<file path="src/rtl/icache_ctrl.sv">
// Direct-mapped instruction cache controller: 128-bit lines, blocking miss refill
// from a fixed-latency inst_mem, and saturating hit/miss counters.
module icache_ctrl #(
  parameter int unsigned LINES       = 16,
  parameter int unsigned MEM_LATENCY = 1
) (
  input  logic         clk,
  input  logic         reset,
  input  logic         pc_valid,
  input  logic [31:0]  pc,
  input  logic         flush,
  output logic [31:0]  inst,
  output logic         inst_valid,
  output logic         stall,
  output logic [31:0]  mem_address,
  input  logic [127:0] mem_dataline,
  output logic [31:0]  hit_count,
  output logic [31:0]  miss_count
);

  localparam int unsigned IDX   = $clog2(LINES);
  localparam int unsigned TAG_W = 28 - IDX;
  localparam int unsigned CNT_W = $clog2(MEM_LATENCY + 1);

  typedef enum logic {LOOKUP, MISS} state_t;

  state_t             state_q, state_d;
  logic [CNT_W-1:0]   cnt_q, cnt_d;
  logic [31:0]        mem_address_q, mem_address_d;
  logic [31:0]        hit_count_q, hit_count_d;
  logic [31:0]        miss_count_q, miss_count_d;
  logic [LINES-1:0]   valid_q, valid_d;
  logic [TAG_W-1:0]   tag_q  [LINES];
  logic [127:0]       data_q [LINES];
  logic               fill_en;

  logic [IDX-1:0]     req_idx, fill_idx;
  logic [TAG_W-1:0]   req_tag, fill_tag;
  logic [127:0]       hit_line;
  logic [31:0]        hit_word;
  logic               hit_c;
  logic               unused_c;

  assign req_idx  = pc[3+IDX:4];
  assign req_tag  = pc[31:4+IDX];
  assign fill_idx = mem_address_q[3+IDX:4];
  assign fill_tag = mem_address_q[31:4+IDX];
  assign hit_line = data_q[req_idx];
  assign hit_c    = valid_q[req_idx] && (tag_q[req_idx] == req_tag);
  assign unused_c = ^pc[1:0];

  assign mem_address = mem_address_q;
  assign hit_count   = hit_count_q;
  assign miss_count  = miss_count_q;

  // Word 0 sits in the MSBs of the line.
  always_comb begin
    hit_word = hit_line[127:96];
    case (pc[3:2])
      2'd0:    hit_word = hit_line[127:96];
      2'd1:    hit_word = hit_line[95:64];
      2'd2:    hit_word = hit_line[63:32];
      default: hit_word = hit_line[31:0];
    endcase
  end

  always_comb begin
    state_d       = state_q;
    cnt_d         = cnt_q;
    mem_address_d = mem_address_q;
    hit_count_d   = hit_count_q;
    miss_count_d  = miss_count_q;
    valid_d       = valid_q;
    fill_en       = 1'b0;
    inst          = 32'h0;
    inst_valid    = 1'b0;
    stall         = 1'b0;

    case (state_q)
      LOOKUP: begin
        if (flush) begin
          valid_d = '0;
          stall   = pc_valid;
        end else if (pc_valid) begin
          if (hit_c) begin
            inst        = hit_word;
            inst_valid  = 1'b1;
            hit_count_d = (hit_count_q != 32'hFFFF_FFFF) ? hit_count_q + 32'd1 : hit_count_q;
          end else begin
            stall         = 1'b1;
            mem_address_d = {pc[31:4], 4'b0000};
            cnt_d         = CNT_W'(MEM_LATENCY);
            miss_count_d  = (miss_count_q != 32'hFFFF_FFFF) ? miss_count_q + 32'd1 : miss_count_q;
            state_d       = MISS;
          end
        end
      end
      MISS: begin
        stall = 1'b1;
        // A flush during refill drops the pending line entirely.
        if (flush) begin
          valid_d = '0;
          state_d = LOOKUP;
        end else if (cnt_q != '0) begin
          cnt_d = cnt_q - CNT_W'(1);
        end else begin
          fill_en           = 1'b1;
          valid_d[fill_idx] = 1'b1;
          state_d           = LOOKUP;
        end
      end
      default: state_d = LOOKUP;
    endcase

    if (reset) begin
      inst       = 32'h0;
      inst_valid = 1'b0;
      stall      = 1'b0;
    end
  end

  always_ff @(posedge clk or posedge reset) begin
    if (reset) begin
      state_q       <= LOOKUP;
      cnt_q         <= '0;
      mem_address_q <= 32'h0;
      hit_count_q   <= 32'h0;
      miss_count_q  <= 32'h0;
      valid_q       <= '0;
    end else begin
      state_q       <= state_d;
      cnt_q         <= cnt_d;
      mem_address_q <= mem_address_d;
      hit_count_q   <= hit_count_d;
      miss_count_q  <= miss_count_d;
      valid_q       <= valid_d;
    end
  end

  // Tag and data arrays need no reset; valid bits gate them.
  always_ff @(posedge clk) begin
    if (fill_en) begin
      tag_q[fill_idx]  <= fill_tag;
      data_q[fill_idx] <= mem_dataline;
    end
  end

endmodule

</file>
<file path="config.mk">
export PLATFORM = asap7
export DESIGN_NAME = icache_ctrl
export DESIGN_NICKNAME = d
export VERILOG_FILES = /design/src/rtl/icache_ctrl.sv
export SDC_FILE = /design/constraint.sdc
export NUM_CORES = 2
export LEC_CHECK = 0
export BUFFER_PORTS_ARGS = -buffer_cell BUFx2_ASAP7_75t_R
export CORE_MARGIN = 2
export CORE_UTILIZATION = 52
export CORNER = TC
export DETAILED_ROUTE_END_ITERATION = 8
export GPL_ROUTABILITY_DRIVEN = 1
export PLACE_DENSITY_LB_ADDON = 0.1
export SETUP_SLACK_MARGIN = 30.0
export SLEW_MARGIN = 40
export SYNTH_ARGS = -nofsm -noshare
export SYNTH_HDL_FRONTEND = slang
export SYNTH_SLANG_ARGS = --single-unit
</file>
<file path="constraint.sdc">
# times in ps, capacitances in fF
create_clock -name clk -period 1120 [get_ports clk]
set_input_delay 112 -clock clk [delete_from_list [all_inputs] [get_ports clk]]
set_output_delay 112 -clock clk [all_outputs]
set_load 2 [all_outputs]
</file>
==> impl_metrics.env <==
export IMPL_outcome="completed"
export IMPL_yosys_area_share_simple_pct=23.5
export IMPL_n_fill_cell=16400
export IMPL_drtIter0Drc=3114
export IMPL_viasPerCell=8.89
export IMPL_ys_seq_area_share_pct=43.5
export IMPL_yosysMostFrequentCell="DFFHQNx1"
export IMPL_switching_share_pct=26.1
export IMPL_r2r_setup_slack_ps=404
export IMPL_post_cts_repair_setup_buffers=0
export IMPL_synth_area_um2=1730
export IMPL_synth_distinct_cells=42
export IMPL_ys_warn_count=1
export IMPL_tightest_slew_ps=224
export IMPL_ys_ff_latch=2542
export IMPL_ys_flop_type="DFFHQNx1"
export IMPL_p_int_mw=6.41
export IMPL_cp_max_fo=101
export IMPL_cp_arrival_ps=819
export IMPL_htreeDepth=4
export IMPL_cts_hold_buf=1
export IMPL_cts_tree="done"
export IMPL_synth_cells=13800
export IMPL_cts_buffer_depth=4
export IMPL_drc=0
export IMPL_drive_gt1_share_pct=21.2
export IMPL_start_util_pct=52.4
export IMPL_track_usage_pct=14.4
export IMPL_grt_pass1_wl_um=67900
export IMPL_yosysTopAreaCellShare_pct=41.1
export IMPL_r2r_start="state_q$_DFF_PP0_"
export IMPL_cts_resized=0
export IMPL_clockRootBuffer="BUFx16f"
export IMPL_clkPwrFrac_pct=28.6
export IMPL_dp_slack_ps=182
export IMPL_final_max_slew_violation_count=0
export IMPL_area_growth_pct=6.07
export IMPL_dp_hpwl_um=27400
export IMPL_post_dp_cell_area_um2=1720
export IMPL_synth_avg_cell_area_um2=0.125
export IMPL_core_area_um2=3290
export IMPL_post_route_period_util_pct=83.2
export IMPL_comb_power_share_pct=21.9
export IMPL_synth_compound_area_share_pct=24.1
export IMPL_final_nets=13500
export IMPL_finalSetupViolations=0
export IMPL_reg2reg_depth=14
export IMPL_async_reset_ff_share_pct=4.33
export IMPL_rsz0062_at_grt="false"
export IMPL_worstSetupPathType="input port to primary output"
export IMPL_grt_pass1_vias=109000
export IMPL_yosys_top_cells_count="DFFHQNx1 (2432), AO21x1 (2265), NAND2x1 (1448)"
export IMPL_setup_tns_final_ps=0
export IMPL_seqPwrFrac_pct=49.4
export IMPL_fp_dieW_um=61.6
export IMPL_antenna_left=0
export IMPL_critPathLaunchType="input port"
export IMPL_drtPass1Iterations=5
export IMPL_die_area_um2=3800
export IMPL_holdCritPathClass="input port to async pin"
export IMPL_io_buffers=287
export IMPL_post_route_min_period_ps=931
export IMPL_die_h_um=61.6
export IMPL_slew_headroom_pct=29.9
export IMPL_synth_comb_area_leader="compound AO/OA/AOI/OAI gates"
export IMPL_antenna_cells=0
export IMPL_clk_latency_ps=129
export IMPL_grt_max_degree=135
export IMPL_setup_ws_ps=189
export IMPL_final_setup_skew_ps=14.6
export IMPL_cts_sinks=2542
export IMPL_wl_per_cell_um=3.38
export IMPL_gp_congestion=0.563
export IMPL_cap_violations=0
export IMPL_vias=125000
export IMPL_powerDensity_nw_per_um2=4740
export IMPL_vdd_drop_max_v=0.00245
export IMPL_total_power_mw=8.68
export IMPL_synth_fa_ha_area_share_pct=0
export IMPL_rr_endpoint="tag_q[12][15]$_DFFE_PP_"
export IMPL_cts_clk_slew_worst_paths_ps=16
export IMPL_finalWirelength_um=47800
export IMPL_yosysTopAreaCell="DFFHQNx1"
export IMPL_required_ps=1008
export IMPL_boundaryPins=294
export IMPL_rows=212
export IMPL_synth_xor_area_share_pct=0.483
export IMPL_grt_overflow=0
export IMPL_hold_viol=0
export IMPL_power_switching_mw=2.27
export IMPL_cts_buffers_inserted=145
export IMPL_ys_top_cells_by_area="DFFHQNx1 (41%), AO21x1 (11%), OA211x2 (7.6%)"
export IMPL_finalInstanceArea_um2=1830
export IMPL_fmax_mhz=1070
export IMPL_end_kind="primary output"
export IMPL_fin_util_pct=55.6
export IMPL_power_leakage_nw=1760
final cells by class:
type                    count  area (um^2)  share of cell area [%]
clock buffers             231         75.3                    4.12
clock inverters            26         3.11                   0.170
inverters                1107         48.7                    2.66
multi-input cells        8822          829                    45.3
flip-flops and latches   2542          751                    41.0
well taps                 638         18.6                    1.02
tie cells                 114         4.99                   0.272
repair buffers            631         99.9                    5.46
cells in the final DEF (no fill, tap or decap), types with 218 or more instances in the layout:
cell type,Yosys,layout
BUFx2,1330,315
AND3x1,1087,1087
DFFHQNx1,2432,2432
AND2x2,218,218
OR3x1,584,584
NAND2x1,1448,1448
OA211x2,1126,1126
INVx1,1106,1100
OA21x2,497,497
NOR2x1,1170,1170
AO21x1,2265,2265
sequential cells by signal, summed over array words and instances, names as in the netlist:
signal / cells
data_q: 2048
valid_q: 16
tag_q: 384
miss_count: 32
mem_address: 28
hit_count: 32
cnt_q: 1
state_q: 1
layer usage:
| layer | global-route usage [%] | wire length (um) |
|---|---|---|
| M7 | 0 | 2 |
| M2 | 33.7 | 17400 |
| M5 | 2.37 | 1190 |
| M4 | 5.15 | 6630 |
| M6 | 0.0513 | 26 |
| M3 | 28.8 | 22500 |
worst max-delay path by stage:
| stage | start | end | cells after the start | slack, ps |
|---|---|---|---|---|
| after global placement | pc[5] | inst[19] | 13 | 181 |
| after CTS | pc[5] | inst[19] | 13 | 186 |
| after global routing | pc[4] | inst[19] | 14 | 171 |
| after floorplan | reset | inst[19] | 4 | 393 |
| after detailed placement | pc[5] | inst[19] | 13 | 182 |
| final | pc[4] | inst[19] | 14 | 189 |
through the flow:
stage	std cells	hold WS, ps
after detailed placement	13800	58.0
after floorplan	13900	55.2
after global placement	13700	57.5
after global routing	14100	11.5
after CTS	14000	0.687
final	14100	23.6
critical path: stages:
cell and delay [ps]:
BUFx8 44, INVx8 85, BUFx6f 66, OA211x2 46, AOI211x1 20, NOR3x1 22, AO221x1 44, OR5x1 51
OR4x1 51, NOR3x2 17, AND3x1 67, BUFx3 59, AND3x1 43, BUFx2 25
power groups by stage:
stage | logic [mW] | registers [mW] | clock network (mW)
final | 1.90 | 4.29 | 2.49
after global routing | 1.99 | 4.32 | 2.57
after CTS | 1.86 | 4.30 | 2.49
after detailed placement | 1.85 | 4.39 | 0
after global placement | 1.81 | 4.38 | 0
after floorplan | 1.66 | 4.34 | 0
kinds of logic after synthesis:
logic type | Yosys count
buf+inv | 2442
other cells | 2
compound gates | 4160
xor+xnor | 52
simple gates | 4610
flops | 2542
Power figures use the tool's default switching activity.
